--- config.mk ---
export PLATFORM = ihp-sg13g2
export DESIGN_NAME = secuenciador_lavadora
export DESIGN_NICKNAME = d
export VERILOG_FILES = /design/src/rtl/lavadora_pkg.sv /design/src/rtl/temporizador_fase.sv /design/src/rtl/secuenciador_lavadora.sv
export SDC_FILE = /design/constraint.sdc
export NUM_CORES = 1
export LEC_CHECK = 0
export ABC_CLOCK_PERIOD_IN_PS = 1000
export BUFFER_PORTS_ARGS = -buffer_cell sg13g2_buf_4
export CAP_MARGIN = 20
export CORE_AREA = 25 25 88 91
export CTS_BUF_LIST = sg13g2_buf_8
export DETAILED_ROUTE_END_ITERATION = 12
export DIE_AREA = 0 0 113 116
export PLACE_DENSITY_LB_ADDON = 0.08
export SYNTH_ARGS = -nofsm -noshare
export SYNTH_HDL_FRONTEND = slang
export SYNTH_SLANG_ARGS = --single-unit
export TNS_END_PERCENT = 100
--- constraint.sdc ---
create_clock -name clk -period 1 [get_ports clk]
set_input_delay 0.2 -clock clk [delete_from_list [all_inputs] [get_ports clk]]
set_output_delay 0.2 -clock clk [all_outputs]
set_load 0.03 [all_outputs]
--- src/rtl/lavadora_pkg.sv ---
// Shared definitions for the washer phase sequencer: phase codes, latched
// service modes, default phase lengths and small helper functions.
package lavadora_pkg;

    typedef enum logic [2:0] {
        PH_IDLE  = 3'd0,
        PH_FILL  = 3'd1,
        PH_WASH  = 3'd2,
        PH_RINSE = 3'd3,
        PH_SPIN  = 3'd4,
        PH_DRY   = 3'd5,
        PH_DONE  = 3'd6
    } fase_t;

    typedef enum logic [1:0] {
        MODO_NONE = 2'd0,
        MODO_SEC  = 2'd1,
        MODO_LAV  = 2'd2,
        MODO_PES  = 2'd3
    } modo_t;

    localparam int T_FILL_DEF  = 4;
    localparam int T_WASH_DEF  = 8;
    localparam int T_RINSE_DEF = 4;
    localparam int T_SPIN_DEF  = 3;
    localparam int T_DRY_DEF   = 6;

    function automatic int max_int(input int a, input int b);
        return (a > b) ? a : b;
    endfunction

    // Phase that follows a finished running phase; only heavy wash dries after spin.
    function automatic fase_t fase_siguiente(input fase_t f, input modo_t m);
        fase_t n;
        case (f)
            PH_FILL:  n = PH_WASH;
            PH_WASH:  n = PH_RINSE;
            PH_RINSE: n = PH_SPIN;
            PH_SPIN:  n = (m == MODO_PES) ? PH_DRY : PH_DONE;
            PH_DRY:   n = PH_DONE;
            default:  n = PH_IDLE;
        endcase
        return n;
    endfunction

endpackage

--- src/rtl/temporizador_fase.sv ---
// Loadable phase down-counter. Loading writes length-1; the count stops at
// zero and can be frozen with hold_i.
module temporizador_fase #(
    parameter int W = 4
) (
    input  logic         clk,
    input  logic         reset,
    input  logic         load_i,
    input  logic [W-1:0] value_i,
    input  logic         hold_i,
    output logic         zero_o
);

    logic [W-1:0] cnt_q;

    // Load has priority over hold so a phase entry always restarts the count.
    always_ff @(posedge clk) begin
        if (reset) begin
            cnt_q <= '0;
        end else if (load_i) begin
            cnt_q <= value_i;
        end else if (!hold_i && (cnt_q != '0)) begin
            cnt_q <= cnt_q - 1'b1;
        end
    end

    assign zero_o = (cnt_q == '0);

endmodule

--- src/rtl/secuenciador_lavadora.sv ---
// Washer phase sequencer: accepts a single paid service on start, then walks
// FILL/WASH/RINSE/SPIN/DRY with per-phase timing, ending in a one-cycle DONE.
// Optional door pause is enabled by defining LAVADORA_PAUSA_PUERTA_EN.
//
// state    | meaning
// PH_IDLE  | waiting for start, mode flags evaluated
// PH_FILL  | water inlet
// PH_WASH  | drum turning, heater in heavy wash (double length)
// PH_RINSE | inlet and drum
// PH_SPIN  | drum at high speed
// PH_DRY   | drum and heater
// PH_DONE  | one-cycle completion pulse
module secuenciador_lavadora
    import lavadora_pkg::*;
#(
    parameter int T_FILL  = T_FILL_DEF,
    parameter int T_WASH  = T_WASH_DEF,
    parameter int T_RINSE = T_RINSE_DEF,
    parameter int T_SPIN  = T_SPIN_DEF,
    parameter int T_DRY   = T_DRY_DEF
) (
    input  logic       clk,
    input  logic       reset,
    input  logic       start,
    input  logic       secado,
    input  logic       lavado,
    input  logic       lavado_pesado,
    input  logic       door_closed,
    output logic       valve_on,
    output logic       motor_on,
    output logic       motor_fast,
    output logic       heater_on,
    output logic [2:0] phase,
    output logic       busy,
    output logic       done,
    output logic       start_err,
    output logic       paused
);

    // Floor of 2 keeps the counter at least one bit wide when every phase is 1 cycle.
    localparam int T_MAX = max_int(max_int(2 * T_WASH, T_FILL),
                                   max_int(max_int(T_RINSE, T_SPIN), max_int(T_DRY, 2)));
    localparam int TW    = $clog2(T_MAX);

    fase_t           state_q, state_d;
    modo_t           mode_q, mode_d;
    modo_t           mode_sel;
    logic            start_err_q, start_err_d;
    logic            paused_q;
    logic            start_ok;
    logic [1:0]      n_modes;
    logic            tmr_load;
    logic            tmr_zero;
    logic [TW-1:0]   tmr_value;

    function automatic logic [TW-1:0] fase_carga(input fase_t f, input modo_t m);
        int len;
        case (f)
            PH_FILL:  len = T_FILL;
            PH_WASH:  len = (m == MODO_PES) ? 2 * T_WASH : T_WASH;
            PH_RINSE: len = T_RINSE;
            PH_SPIN:  len = T_SPIN;
            PH_DRY:   len = T_DRY;
            default:  len = 1;
        endcase
        return TW'(len - 1);
    endfunction

    assign n_modes  = {1'b0, secado} + {1'b0, lavado} + {1'b0, lavado_pesado};
    assign start_ok = (n_modes == 2'd1) && door_closed;
    assign mode_sel = secado ? MODO_SEC : (lavado ? MODO_LAV : MODO_PES);

    // State, latched mode and reject pulse registers.
    always_ff @(posedge clk) begin
        if (reset) begin
            state_q     <= PH_IDLE;
            mode_q      <= MODO_NONE;
            start_err_q <= 1'b0;
        end else begin
            state_q     <= state_d;
            mode_q      <= mode_d;
            start_err_q <= start_err_d;
        end
    end

    // Next phase: start handling in IDLE, timer-driven advance otherwise.
    always_comb begin
        state_d     = state_q;
        mode_d      = mode_q;
        start_err_d = 1'b0;
        tmr_load    = 1'b0;
        case (state_q)
            PH_IDLE: begin
                if (start) begin
                    if (start_ok) begin
                        mode_d   = mode_sel;
                        state_d  = (mode_sel == MODO_SEC) ? PH_DRY : PH_FILL;
                        tmr_load = 1'b1;
                    end else begin
                        start_err_d = 1'b1;
                    end
                end
            end
            PH_DONE: state_d = PH_IDLE;
            default: begin
                if (!paused_q && tmr_zero) begin
                    state_d  = fase_siguiente(state_q, mode_q);
                    tmr_load = 1'b1;
                end
            end
        endcase
        tmr_value = fase_carga(state_d, mode_d);
    end

`ifdef LAVADORA_PAUSA_PUERTA_EN
    logic paused_d;

    // Pause only while a running phase is (still) active; DONE is never paused.
    always_comb begin
        paused_d = !door_closed && (state_d != PH_IDLE) && (state_d != PH_DONE);
    end

    // Registered so the pause starts and ends one cycle after the door moves.
    always_ff @(posedge clk) begin
        if (reset) begin
            paused_q <= 1'b0;
        end else begin
            paused_q <= paused_d;
        end
    end
`else
    assign paused_q = 1'b0;
`endif

    temporizador_fase #(
        .W (TW)
    ) u_temporizador (
        .clk     (clk),
        .reset   (reset),
        .load_i  (tmr_load),
        .value_i (tmr_value),
        .hold_i  (paused_q),
        .zero_o  (tmr_zero)
    );

    // Moore actuator decode from phase and latched mode, all off while paused.
    always_comb begin
        valve_on   = 1'b0;
        motor_on   = 1'b0;
        motor_fast = 1'b0;
        heater_on  = 1'b0;
        if (!paused_q) begin
            case (state_q)
                PH_FILL:  valve_on = 1'b1;
                PH_WASH: begin
                    motor_on  = 1'b1;
                    heater_on = (mode_q == MODO_PES);
                end
                PH_RINSE: begin
                    valve_on = 1'b1;
                    motor_on = 1'b1;
                end
                PH_SPIN: begin
                    motor_on   = 1'b1;
                    motor_fast = 1'b1;
                end
                PH_DRY: begin
                    motor_on  = 1'b1;
                    heater_on = 1'b1;
                end
                default: ;
            endcase
        end
    end

    assign phase     = state_q;
    assign busy      = (state_q != PH_IDLE);
    assign done      = (state_q == PH_DONE);
    assign start_err = start_err_q;
    assign paused    = paused_q;

endmodule

## After elaboration in Yosys (flattened, before gate mapping)

Index checks and enable logic that the tools add are counted.

- Reduce and logical (&&, ||, !) cells: 10
- Muxes and demuxes: 25
- Eq/ne operators: 15
- $add $sub $neg: 4
- Bitwise gates (word level): 2

Operator list:

| cell | count |
|---|---|
| $pmux W4 S4 | 1 |
| $eq A3 B3 Y1 const B | 5 |
| $pmux W3 S5 | 1 |
| $eq A3 B2 Y1 const B | 4 |
| $mux W3 | 4 |
| $mux W4 | 3 |
| $mux W2 | 5 |
| $mux W1 | 8 |
| $eq A3 B1 Y1 const B | 2 |
| $pmux W3 S2 | 1 |
| $eq A2 B1 Y1 const B | 2 |
| $eq A2 B2 Y1 const B | 2 |
| $logic_not A4 Y1 | 1 |
| $pmux W1 S2 | 2 |
| $reduce_bool A4 Y1 | 1 |
| $reduce_or A2 Y1 | 2 |
| $reduce_or A4 Y1 | 1 |
| $sub A4 B1 Y4 const B | 1 |
| $sub A4 B2 Y4 const B | 1 |
| $logic_not A3 Y1 | 1 |
| $reduce_bool A3 Y1 | 1 |
| $reduce_or A3 Y1 | 1 |
| $add A1 B1 Y2 | 1 |
| $add A2 B1 Y2 | 1 |
| other kinds (3) | 4 |

- Bits in registers: 10
- Logic and storage cells: 60
- Output and inout bits: 11
- Input port bits: 7

## Depth between registers and ports, before layout

Gate-level depths: netlist (run 1).

- Depth after elaboration: 12
- Depth in mapped cells: 8
- Depth with buffers taken out: 6

## Cells and area by module

Synthesis (run 1) repeated with hierarchy kept, for this count alone.

- Cells, all modules: 96
- Area total of the unflattened synthesis: 1328.1 µm²

By module, submodules not included:

| module | sequential area each (µm²) | area an instance (µm²) | instances | cells an instance |
|---|---|---|---|---|
| secuenciador_lavadora | 293.9 | 899.9 | 1 | 69 |
| temporizador_fase | 196.0 | 428.2 | 1 | 27 |

## Least setup slack after synthesis (run 1)

OpenSTA, ideal clock, no wires.

- Path type: register -> register
- From: register state_q[1] (netlist: phase[1])
- To: register u_temporizador.cnt_q[1]
- Library setup time: 138 ps
- Slack: -235 ps
- Required time: 862 ps
- Buffers on the path: 1
- Period minus slack after synthesis: 1235 ps
- Arrival: 1096 ps
- Stages on the path, launching flop included: 8
- Cell sequence: dfrbpq_1 -> buf_4 -> nor2b_1 -> or2_1 -> nor2_1 -> a22oi_1 -> nor2_1 -> nor4_1

- Word-level cells in the longest chain between the ends: 9
- Elaborated cells between the ends (all ways): 23
- Those cells by class: add/sub (1); eq/ne (11); mux (8); reduce/logical (3)

Ends and longest elaborated chain:

| item | line | RTL |
|---|---|---|
| start: declaration | secuenciador_lavadora.sv:45 | `fase_t state_q, state_d;` |
| start signal: assignment | secuenciador_lavadora.sv:80 | `state_q <= state_d;` |
| $eq A3 B3 Y1, or another cell as far along | lavadora_pkg.sv:35 | `case (f)` |
| $pmux W3 S5 | lavadora_pkg.sv:35 |  |
| $mux W3 | secuenciador_lavadora.sv:106 | `if (!paused_q && tmr_zero) begin` |
| $pmux W3 S2 | secuenciador_lavadora.sv:92 | `case (state_q)` |
| $eq A3 B2 Y1 or $eq A3 B1 Y1 (tied branches) | secuenciador_lavadora.sv:58 | `case (f)` |
| $reduce_or A2 Y1 (no source line) | n/a |  |
| $pmux W4 S4 | secuenciador_lavadora.sv:58 |  |
| $sub A4 B2 Y4 | secuenciador_lavadora.sv:66 | `return TW'(len - 1);` |
| $mux W4 | temporizador_fase.sv:20 | `end else if (load_i) begin` |
| end signal: assignment | temporizador_fase.sv:21 | `cnt_q <= value_i;` |
| end signal: assignment | temporizador_fase.sv:23 | `cnt_q <= cnt_q - 1'b1;` |
| end: declaration | temporizador_fase.sv:14 | `logic [W-1:0] cnt_q;` |

Parallel ways exist; a longest one is shown, timed or not.
A chain may end at the register's enable or synchronous reset.

## Worst setup path after layout (run 1)

- From: register u_temporizador.cnt_q[0]
- To: register u_temporizador.cnt_q[3]

- Word-level cells in the longest chain between the ends: 8
- Elaborated cells between the ends (all ways): 18
- Those cells by class: add/sub (2); eq/ne (5); mux (7); reduce/logical (4)

Ends and longest elaborated chain:

| item | line | RTL |
|---|---|---|
| $logic_not A4 Y1 | temporizador_fase.sv:27 | `assign zero_o = (cnt_q == '0);` |
| $mux W3 | secuenciador_lavadora.sv:106 |  |
| $pmux W3 S2 | secuenciador_lavadora.sv:92 |  |
| $eq A3 B2 Y1 or $eq A3 B1 Y1 (tied branches) | secuenciador_lavadora.sv:58 |  |
| $reduce_or A2 Y1 (no source line) | n/a |  |
| $pmux W4 S4 | secuenciador_lavadora.sv:58 |  |
| $sub A4 B2 Y4 | secuenciador_lavadora.sv:66 |  |
| $mux W4 | temporizador_fase.sv:20 |  |

Parallel ways exist; a longest one is shown, timed or not. The select of a mux whose other input is x is not followed.

==> results of run 1 <==
## layer usage
metal / global-route usage [%] / part of all wire (%)
Metal2: 9.77 / 56
Metal3: 5.71 / 41
Metal4: 0 / 2.8
Metal5: 0 / 0
## state kept, by name, indices dropped and copies added, names as in the netlist
name                  flops
mode_q                    2
phase                     3
start_err                 1
u_temporizador.cnt_q      4
## area by class of cell
type	instances	area, µm²
clock buffer	3	70.8
clock inverter	1	5.44
fill	248	1850
inverter	5	27.2
multi-input combinational	78	824
sequential	10	497
tie	11	79.8
timing repair buffer	65	651
## Yosys cell counts, drive strengths merged
cell	count	area share (%)
nor2	14	7.8
dfrbpq	10	36
a21oi	7	4.7
nand2	7	3.8
nor2b	7	4.7
nor3	6	4.6
and2	5	3.4
buf	5	4.4
inv	5	2.0
o21ai	5	3.4
nand3	4	2.7
a221oi	3	3.2
nor4	3	3.2
or2	3	2.1
xor2	3	3.2
a21o	2	2.0
a22oi	2	1.6
nand2b	2	1.3
nand4	2	1.6
or3	2	2.0
nand3b	1	0.94
tiehi	1	0.54
tielo	1	0.54
## critical path, stage by stage (launching register included)
cell      delay (ns)
dfrbpq_1        0.18
nor4_2          0.16
buf_2           0.15
buf_1           0.08
nand2_1         0.06
xor2_1          0.11
nor4_2          0.09
nand3_1         0.09
nand2_1         0.04
## timing repair
item                       4_1_cts  5_1_grt
pin swaps                        4        7
setup endpoints to repair        8       11
gates resized for setup          7       18
setup buffers                    5        8
## cell families after synthesis
group,count (synthesis),share of synthesized area (%)
AND/OR/NAND/NOR,56,38.1
AO/OA/AOI/OAI,19,14.9
flip-flops,10,36.2
buffers and inverters,10,6.44
XOR/XNOR,3,3.22
other,2,1.07
## how the worst max path moves through the flow
stage | from | end | cells past startpoint
4_1_cts | u_temporizador.cnt_q[2] | u_temporizador.cnt_q[2] | 6
2_1_floorplan | phase[1] | u_temporizador.cnt_q[2] | 7
5_1_grt | u_temporizador.cnt_q[2] | u_temporizador.cnt_q[2] | 7
6_report | u_temporizador.cnt_q[0] | u_temporizador.cnt_q[3] | 8
3_3_place_gp | lavado | u_temporizador.cnt_q[3] | 8
3_5_place_dp | lavado | u_temporizador.cnt_q[2] | 7
## power groups by stage
stage	clock [mW]	combinational, mW	sequential [mW]
floorplan	0	0.439	0.715
global placement	0	0.784	0.690
detailed placement	0	0.787	0.690
CTS	0.342	0.865	0.689
global route	0.358	1.07	0.694
finish	0.329	0.969	0.686
## per-stage QoR
step / setup WS (ns) / TNS (ns)
global placement: -0.0956 / -0.395
floorplan: -0.0907 / -0.325
finish: -0.0715 / -0.269
detailed placement: -0.113 / -0.453
global route: -0.199 / -0.983
CTS: -0.0684 / -0.271
==> results.md, run 1 <==
- Status: finished, violations left
- Violated checks: negative setup slack
- Routed wire length on Metal4: ~91 µm
- Pin count of the biggest net entering global routing: 8
- F_max: 933 MHz
- CP required: 1.01 ns
- Setup slack, reg-to-reg: -0.07 ns
- Die W: 113 µm
- Min setup slack post-route: -0.0715 ns
- Comb pwr share: 48.8%
- Final period utilization: 107%
- PD cells: 921 nW/µm²
- Maximum vdd drop: 0.00745 V
- Post-synthesis sequential area ratio: 36.2%
- Initial core utilization: between 30% and 40%
- DP Wirelength: 2630 µm
- Area grow syn2layout: 59.5%
- Worst Reg-to-Reg Cells: 8
- Vias/cell: 5.06
- Placed cell count: 158
- # DRC: 0
- CTS tree: built
- Total Wirelength: around 3300 µm
- Syn avg cell area: 13.5 µm²
- Gr usage total: 3.77%
- Hold Buf Count CTS: 0
- WL Metal2: ~1800 µm
- Setup CP Type: flip-flop to flip-flop
- Max Cap Viol: 0
- Pint: 1.38 mW
- Initial DRC count: 80
- Share of cells above drive strength 1: a little under a third
- H-Tree Depth: 1
- Syn Inst Count: 100
- Crit path DAT: 1.08 ns
- Slew @ Worst Pin: 0.160 ns
- CP Capture Type: flip-flop
- CTS Buf Count: 3
- Hold path depth: 2
- Hold crit path type: input port to flip-flop
- Overall power: about 2 mW
- Switching Fraction: 30.5%
- Finish-stage setup viols: 7
- Initial antenna violation count: 0
- First-pass GRT wire length: 5420 µm
- TritonCTS Sinks: 10
- RSZ-0062 raised after global routing: yes
- Placement-stage cell area: 1880 µm²
- Static Leakage: between 100 and 150 nW
- Switching power: 605 µW
- Clk_skew: 0.000917 ns
- Initial DRT Pass Iterations: 4
- Ant diodes: 0
- Tap cells: 0
- Metal3 routed WL: 1360 µm
- Final Slew Violations: 0
- Fin Hold WS: ~0.23 ns
- Critical path launch point type: flip-flop
- Max-fanout violation count: 0
- Vias in the first global route: 877
- Most common cell after layout, fill and taps aside: buf_1
- Vias: 875
- CTS Buffer Depth: 2
- Finished Layout Cells: 173
- Commonest non-fill, non-tap cells in the layout: 37 x buf_1, 13 x buf_4, 11 x nor2_1, 11 x buf_2, 10 x tiehi
- Yosys warning total: 1
- Row count: 17
- Slew margin rel.: between 90% and 100%
- Cell Area, Synth: 1350 µm²
- Drt wl/cell: 19.0 µm
- Crit Reg-Reg Startpoint: u_temporizador.cnt_q[0]
- Number of port buffers: 16
- Worst skew pair latency: around 0.12 ns
- Hold Path End: phase[1]
- Clock power frac: 16.6%
- Minimum clock period: 1.07 ns
- Maximum net fanout on the critical path: 7
- Final hold vios: 0
- Clock slew at reported path FFs: around 0.020 ns
- Core area: 4010 µm²
- GR Overflow Total: 0
- Hold_sp: reset
- Core Util, Final: 53.8%
- Ports: 18
- Unique masters post-synth: 31
- Synthesized flop and latch total: 10
- GP Congestion: just under 0.5
- Fin area: 2160 µm²
- Remaining antenna violation count after routing: 0
- Die area: 13,100 µm²
- Root buf cell: buf_8
- Reg2reg end: u_temporizador.cnt_q[3]
- Nets: 181
- Die Ht: 116 µm
- Seq pwr share: 34.6%
(Power assumes the default switching activity.)
==> run 2, diff against run 1 <==
BUFFER_PORTS_ARGS = -buffer_cell sg13g2_buf_2   (was -buffer_cell sg13g2_buf_4)
SLEW_MARGIN = 5   (was default)
==> results.md, run 2 (synthesis results as in run 1) <==
- Status: finished, violations left
- Violated checks: negative setup slack
- Remaining antenna violation count after routing: 0 (unchanged)
- Max Cap Viol: 0 (unchanged)
- Slew @ Worst Pin: 0.190 ns (+0.0296 ns)
- Most common cell after layout, fill and taps aside: buf_1
- Drt wl/cell: 19.5 µm (+2.9%)
- Ant diodes: 0 (unchanged)
- PD cells: 946 nW/µm² (+2.8%)
- Worst skew pair latency: 0.13 ns (about the same)
- Slew margin rel.: 92.4% (-1.2 points)
- Die W: 113 µm (unchanged)
- Maximum net fanout on the critical path: 5 (-2)
- Share of cells above drive strength 1: 32.5% (+1.3 points)
- Root buf cell: buf_8
- Core Util, Final: 52.1% (-1.7 points)
- Max reg flops: 4 (unchanged)
- Pre-CTS setup slack: -0.114 ns (-0.00119 ns)
- RSZ-0062 raised after global routing: yes
- Final period utilization: 105% (-2.4 points)
- Ports: 18 (unchanged)
- Die Ht: 116 µm (unchanged)
- Setup CP Type: flip-flop to output port
- Vias in the first global route: 929 (+5.9%)
- Fin area: 2090 µm² (-3.1%)
- Static Leakage: 130 nW (+1.3%)
- Die area: 13,100 µm² (unchanged)
- DP Wirelength: 2630 µm (+0.13%)
- Vias: 870 (-0.57%)
- Critical path launch point type: flip-flop
- Clk_skew: 0.000723 ns (-0.000194 ns)
- F_max: 954 MHz (+2.2%)
- Commonest non-fill, non-tap cells in the layout: 36 x buf_1, 19 x buf_2, 10 x nor2_1, 10 x tiehi, 8 x buf_8
- First-pass GRT wire length: 5430 µm (+0.13%)
- Total Wirelength: 3300 µm (+0.49%)
- Nets: 177 (-2.2%)
- Placement-stage cell area: 1800 µm² (-4.6%)
- CTS Buffer Depth: 2 (unchanged)
- Max-fanout violation count: 0 (unchanged)
- Final Slew Violations: 0 (unchanged)
- Filler Cells Inserted: 258 (+4.0%)
- TritonCTS Sinks: 10 (unchanged)
- CP required: 0.80 ns (-0.21 ns)
- Row count: 17 (unchanged)
- Final hold vios: 0 (unchanged)
- Maximum vdd drop: 0.00464 V (-38%)
- Core area: 4010 µm² (unchanged)
- Largest register by flop count: u_temporizador.cnt_q
- Tap cells: 0 (unchanged)
- Number of port buffers: 16 (unchanged)
- CP Capture Type: output port
- H-Tree Depth: 1 (unchanged)
- Overall power: 1.98 mW (-0.41%)
- Initial antenna violation count: 0 (unchanged)
- Area grow syn2layout: 54.5%
- CTS tree: built
- Initial DRT Pass Iterations: 4 (unchanged)
- Crit path DAT: 0.85 ns (-0.23 ns)
- Hold crit path type: input port to flip-flop
- Clock slew at reported path FFs: 0.03 ns (about the same)
- FF/Latch Area: 497 µm² (unchanged)
- GR Overflow Total: 0 (unchanged)
- Min setup slack post-route: -0.0480 ns (+0.0236 ns)
- Gr usage total: 3.69% (-0.078 points)
- GP Congestion: 0.489 (+0.35%)
- Initial core utilization: 33.7% (unchanged)
- Pin count of the biggest net entering global routing: 9 (+1)
- Finish-stage setup viols: 4 (-3)
- # DRC: 0 (unchanged)
- CTS Buf Count: 3 (unchanged)
- Multi-input gate area: 842 µm² (+2.2%)
- Initial DRC count: 54 (-33%)
- Vias/cell: 5.15 (+1.8%)
- Minimum clock period: 1.05 ns (-0.0236 ns)
==> run 2: changes by cell type in the layout (fill, tap and decap cells not counted), sizes merged <==
cell,change
buf,-4
==> run 2: per-stage QoR <==
step                instances  setup TNS, ns  hold WS (ns)
floorplan                 109         -0.325         0.287
global route              169         -0.825         0.247
detailed placement        156         -0.552         0.313
CTS                       162         -0.190         0.239
global placement          156         -0.438         0.311
finish                    169         -0.167         0.239
==> run 2: routing by layer <==
layer   global-route usage (%)  routed length (µm)
Metal4                       0                  60
Metal2                    9.21                1850
Metal5                       0                   8
Metal3                    5.88                1390
==> run 2: repair_timing <==
action | in CTS | in global routing
pin swaps | 5 | 5
hold buffers | 0 | 0
setup buffers | 2 | 7
endpoints found under the setup margin | 8 | 11
resized for setup | 9 | 20
==> run 2: area by class of cell <==
| class | instances | share of cell area, % |
|---|---|---|
| clock buffers | 3 | 3.39 |
| clock inverters | 1 | 0.261 |
| tie cells | 11 | 3.82 |
| repair buffers | 61 | 27.1 |
| inverters | 5 | 1.30 |
| multi-input cells | 78 | 40.3 |
| flip-flops and latches | 10 | 23.8 |
==> run 2: report_power, final <==
group / internal, mW / switching [mW] / total, mW
Clock: 0.224 / 0.114 / 0.338
Combinational: 0.487 / 0.456 / 0.943
Sequential: 0.653 / 0.0414 / 0.695
Total: 1.36 / 0.612 / 1.98
==> run 2: path summary, 6_finish.rpt <==
| kind | from | to | slack, ns | depth (start not counted) |
|---|---|---|---|---|
| hold / removal | reset | phase[1] | 0.24 | 2 |
| setup / recovery | phase[1] | heater_on | -0.05 | 7 |
| setup reg to reg | phase[1] | mode_q[0] | -0.05 | 6 |
| hold reg to reg | mode_q[0] | mode_q[0] | 0.32 | 2 |
==> run 2: worst max-delay path, cell delays in order, from the launching register on <==
cell	delay (ns)
dfrbpq_2	0.22
buf_1	0.09
nor2b_2	0.04
buf_2	0.08
buf_2	0.08
a22oi_1	0.08
inv_1	0.06
buf_8	0.09
==> run 3, diff against run 2 <==
REMOVE_ABC_BUFFERS = 1   (was default)
==> results.md, run 3 (synthesis results as in run 1) <==
- Die Ht: 116 µm (unchanged)
- Initial DRT Pass Iterations: 4 (unchanged)
- Routed wire length on Metal4: 142 µm (+140%)
- Critical path, cell by cell: nor4_2 > buf_2 > buf_2 > buf_2 > buf_1 > nand3_1 > nand3b_1 > a21oi_2
- Slowest cell on crit path: dfrbpq_2
- PD cells: 912 nW/µm² (-3.6%)
- Maximum vdd drop: 0.00875 V (+89%)
- Pin count of the biggest net entering global routing: 8 (-1)
- Status: finished, violations left
- Worst path bufs/invs: 4 (-1)
- Max-fanout violation count: 0 (unchanged)
- Clock slew at reported path FFs: 0.03 ns (about the same)
- Finished Layout Cells: 171 (+1.2%)
- Minimum clock period: 1.07 ns (+0.0193 ns)
- Critical path launch point type: flip-flop
- Reg2reg end: u_temporizador.cnt_q[0]
- GP Congestion: 0.476 (-2.6%)
- CP Capture Type: flip-flop
- Initial core utilization: 33.7% (unchanged)
- CTS Buf Count: 3 (unchanged)
- Max Cap Viol: 0 (unchanged)
- Final Slew Violations: 0 (unchanged)
- TritonCTS Sinks: 10 (unchanged)
- Min setup slack post-route: -0.0672 ns (-0.0193 ns)
- Nets: 180 (+1.7%)
- Initial DRC count: 35 (-35%)
- Core area: 4010 µm² (unchanged)
- Violated checks: negative setup slack
- Placed cell count: 160 (+2.6%)
- GR Overflow Total: 0 (unchanged)
- Commonest non-fill, non-tap cells in the layout: 32 x buf_1, 27 x buf_2, 10 x tiehi
- Pint: 1.34 mW (-2.1%)
- Slew @ Worst Pin: 0.159 ns (-0.0310 ns)
- Vias: 885 (+1.7%)
- Metal3 routed WL: 1500 µm (+8.2%)
- H-Tree Depth: 1 (unchanged)
- Cell family with most CP delay: buffers and inverters
- Largest register by flop count: u_temporizador.cnt_q
- Critical Path Most Common Cell: buf_2
- RSZ-0062 raised after global routing: yes
- Setup CP Type: flip-flop to flip-flop
- Ant diodes: 0 (unchanged)
- Final hold vios: 0 (unchanged)
- Seq pwr share: 35.6% (+0.5 points)
- Drt wl/cell: 20.4 µm (+4.3%)
- Total Wirelength: 3490 µm (+5.6%)
- Initial antenna violation count: 0 (unchanged)
- Gr usage total: 3.73% (+0.031 points)
- Fin Hold WS: 0.251 ns (+0.0124 ns)
- Crit path DAT: 1.07 ns (+0.22 ns)
- Maximum net fanout on the critical path: 6 (+1)
- Most common cell after layout, fill and taps aside: buf_1
- Clock power frac: 16.5% (-0.6 points)
- Hold crit path type: input port to flip-flop
- Hold_sp: reset
- Filler Cells Inserted: 250 (-3.1%)
- Clk_skew: 0.00160 ns (+0.000875 ns)
- Crit Reg-Reg Startpoint: u_temporizador.cnt_q[3]
- CTS tree: built
- Hold Path End: phase[1]
- Number of port buffers: 16 (unchanged)
- Vias/cell: 5.18 (+0.53%)
- First-pass GRT wire length: 5310 µm (-2.2%)
- Setup slack, reg-to-reg: -0.07 ns (-0.02 ns)
- CP required: 1.00 ns (+0.20 ns)
- Multi-input gate area: 853 µm² (+1.3%)
- Share of cells above drive strength 1: 37.4% (+4.9 points)
- CP peak stage delay: 0.18 ns (-0.04 ns)
- Area grow syn2layout: 57.3%
- Die area: 13,100 µm² (unchanged)
- Comb pwr share: 47.9% (+0.2 points)
- Worst Reg-to-Reg Cells: 8 (+2)
- Remaining antenna violation count after routing: 0 (unchanged)
- Slew margin rel.: 93.7% (+1.2 points)
- Worst skew pair latency: 0.12 ns (about the same)
- # DRC: 0 (unchanged)
- Finish-stage setup viols: 4 (unchanged)
- F_max: 937 MHz (-1.8%)
- Die W: 113 µm (unchanged)
- Root buf cell: buf_8
- Row count: 17 (unchanged)
- Final period utilization: 107% (+1.9 points)
- Pre-CTS setup slack: -0.101 ns (+0.0130 ns)
- DP Wirelength: 2680 µm (+2.0%)
- Max reg flops: 4 (unchanged)
- WL Metal2: 1840 µm (-0.16%)
- Hold Buf Count CTS: 0 (unchanged)
- FF/Latch Area: 501 µm² (+0.73%)
- Ports: 18 (unchanged)
- Switching power: 605 µW (-1.2%)
- Hold path depth: 2 (unchanged)
- Sum Neg Setup Slack: -0.133 ns (+0.0338 ns)
- CTS Buffer Depth: 2 (unchanged)
- Static Leakage: 129 nW (-0.75%)
- Switching Fraction: 31.2% (+0.21 points)
- Tap cells: 0 (unchanged)
- Vias in the first global route: 895 (-3.7%)
## run 3: how the worst max path moves through the flow
stage                            startpoint                       to  slack (ns)  depth (start not counted)
finish              u_temporizador.cnt_q[3]  u_temporizador.cnt_q[0]       -0.07                          8
global route        u_temporizador.cnt_q[3]  u_temporizador.cnt_q[0]       -0.12                          8
CTS                 u_temporizador.cnt_q[2]  u_temporizador.cnt_q[2]       -0.04                          8
detailed placement                   lavado                mode_q[0]       -0.10                          6
global placement                     lavado  u_temporizador.cnt_q[0]       -0.09                          8
floorplan                          phase[1]  u_temporizador.cnt_q[1]       -0.23                          6
## run 3: area by class of cell
class,count,area share [%]
tie cells,11,3.75
flip-flops and latches,10,23.5
repair buffers,64,28.0
multi-input cells,78,40.1
inverters,5,1.28
clock buffers,3,3.33
## run 3: through the flow
| stage | util, % | power (mW) | instance area (µm²) |
|---|---|---|---|
| after detailed placement | 44.8 | 1.44 | 1800 |
| after global placement | 44.8 | 1.44 | 1800 |
| after floorplan | - | 1.11 | 1360 |
| final | 53.0 | 1.94 | 2130 |
| after CTS | 49.5 | 1.83 | 1980 |
| after global routing | 53.0 | 2.07 | 2130 |
## run 3: repair_timing
action / 4_1_cts / 5_1_grt
cloned: 0 / 0
endpoints found under the hold margin: 0 / 0
setup endpoints to repair: 11 / 12
pin swaps: 7 / 10
resized for setup: 20 / 26
setup buffers: 5 / 4
## run 3: metal layers
metal	track usage, %	share of wire (%)
Metal2	9.25	53
Metal3	5.96	43
Metal4	0	4.1
Metal5	0	0
## run 3: power by group through the flow
stage / Sequential (mW) / Combinational, mW / Clock (mW)
after floorplan: 0.724 / 0.386 / 0
after global placement: 0.688 / 0.754 / 0
after detailed placement: 0.688 / 0.750 / 0
after CTS: 0.685 / 0.814 / 0.331
after global routing: 0.695 / 1.03 / 0.345
final: 0.690 / 0.930 / 0.320
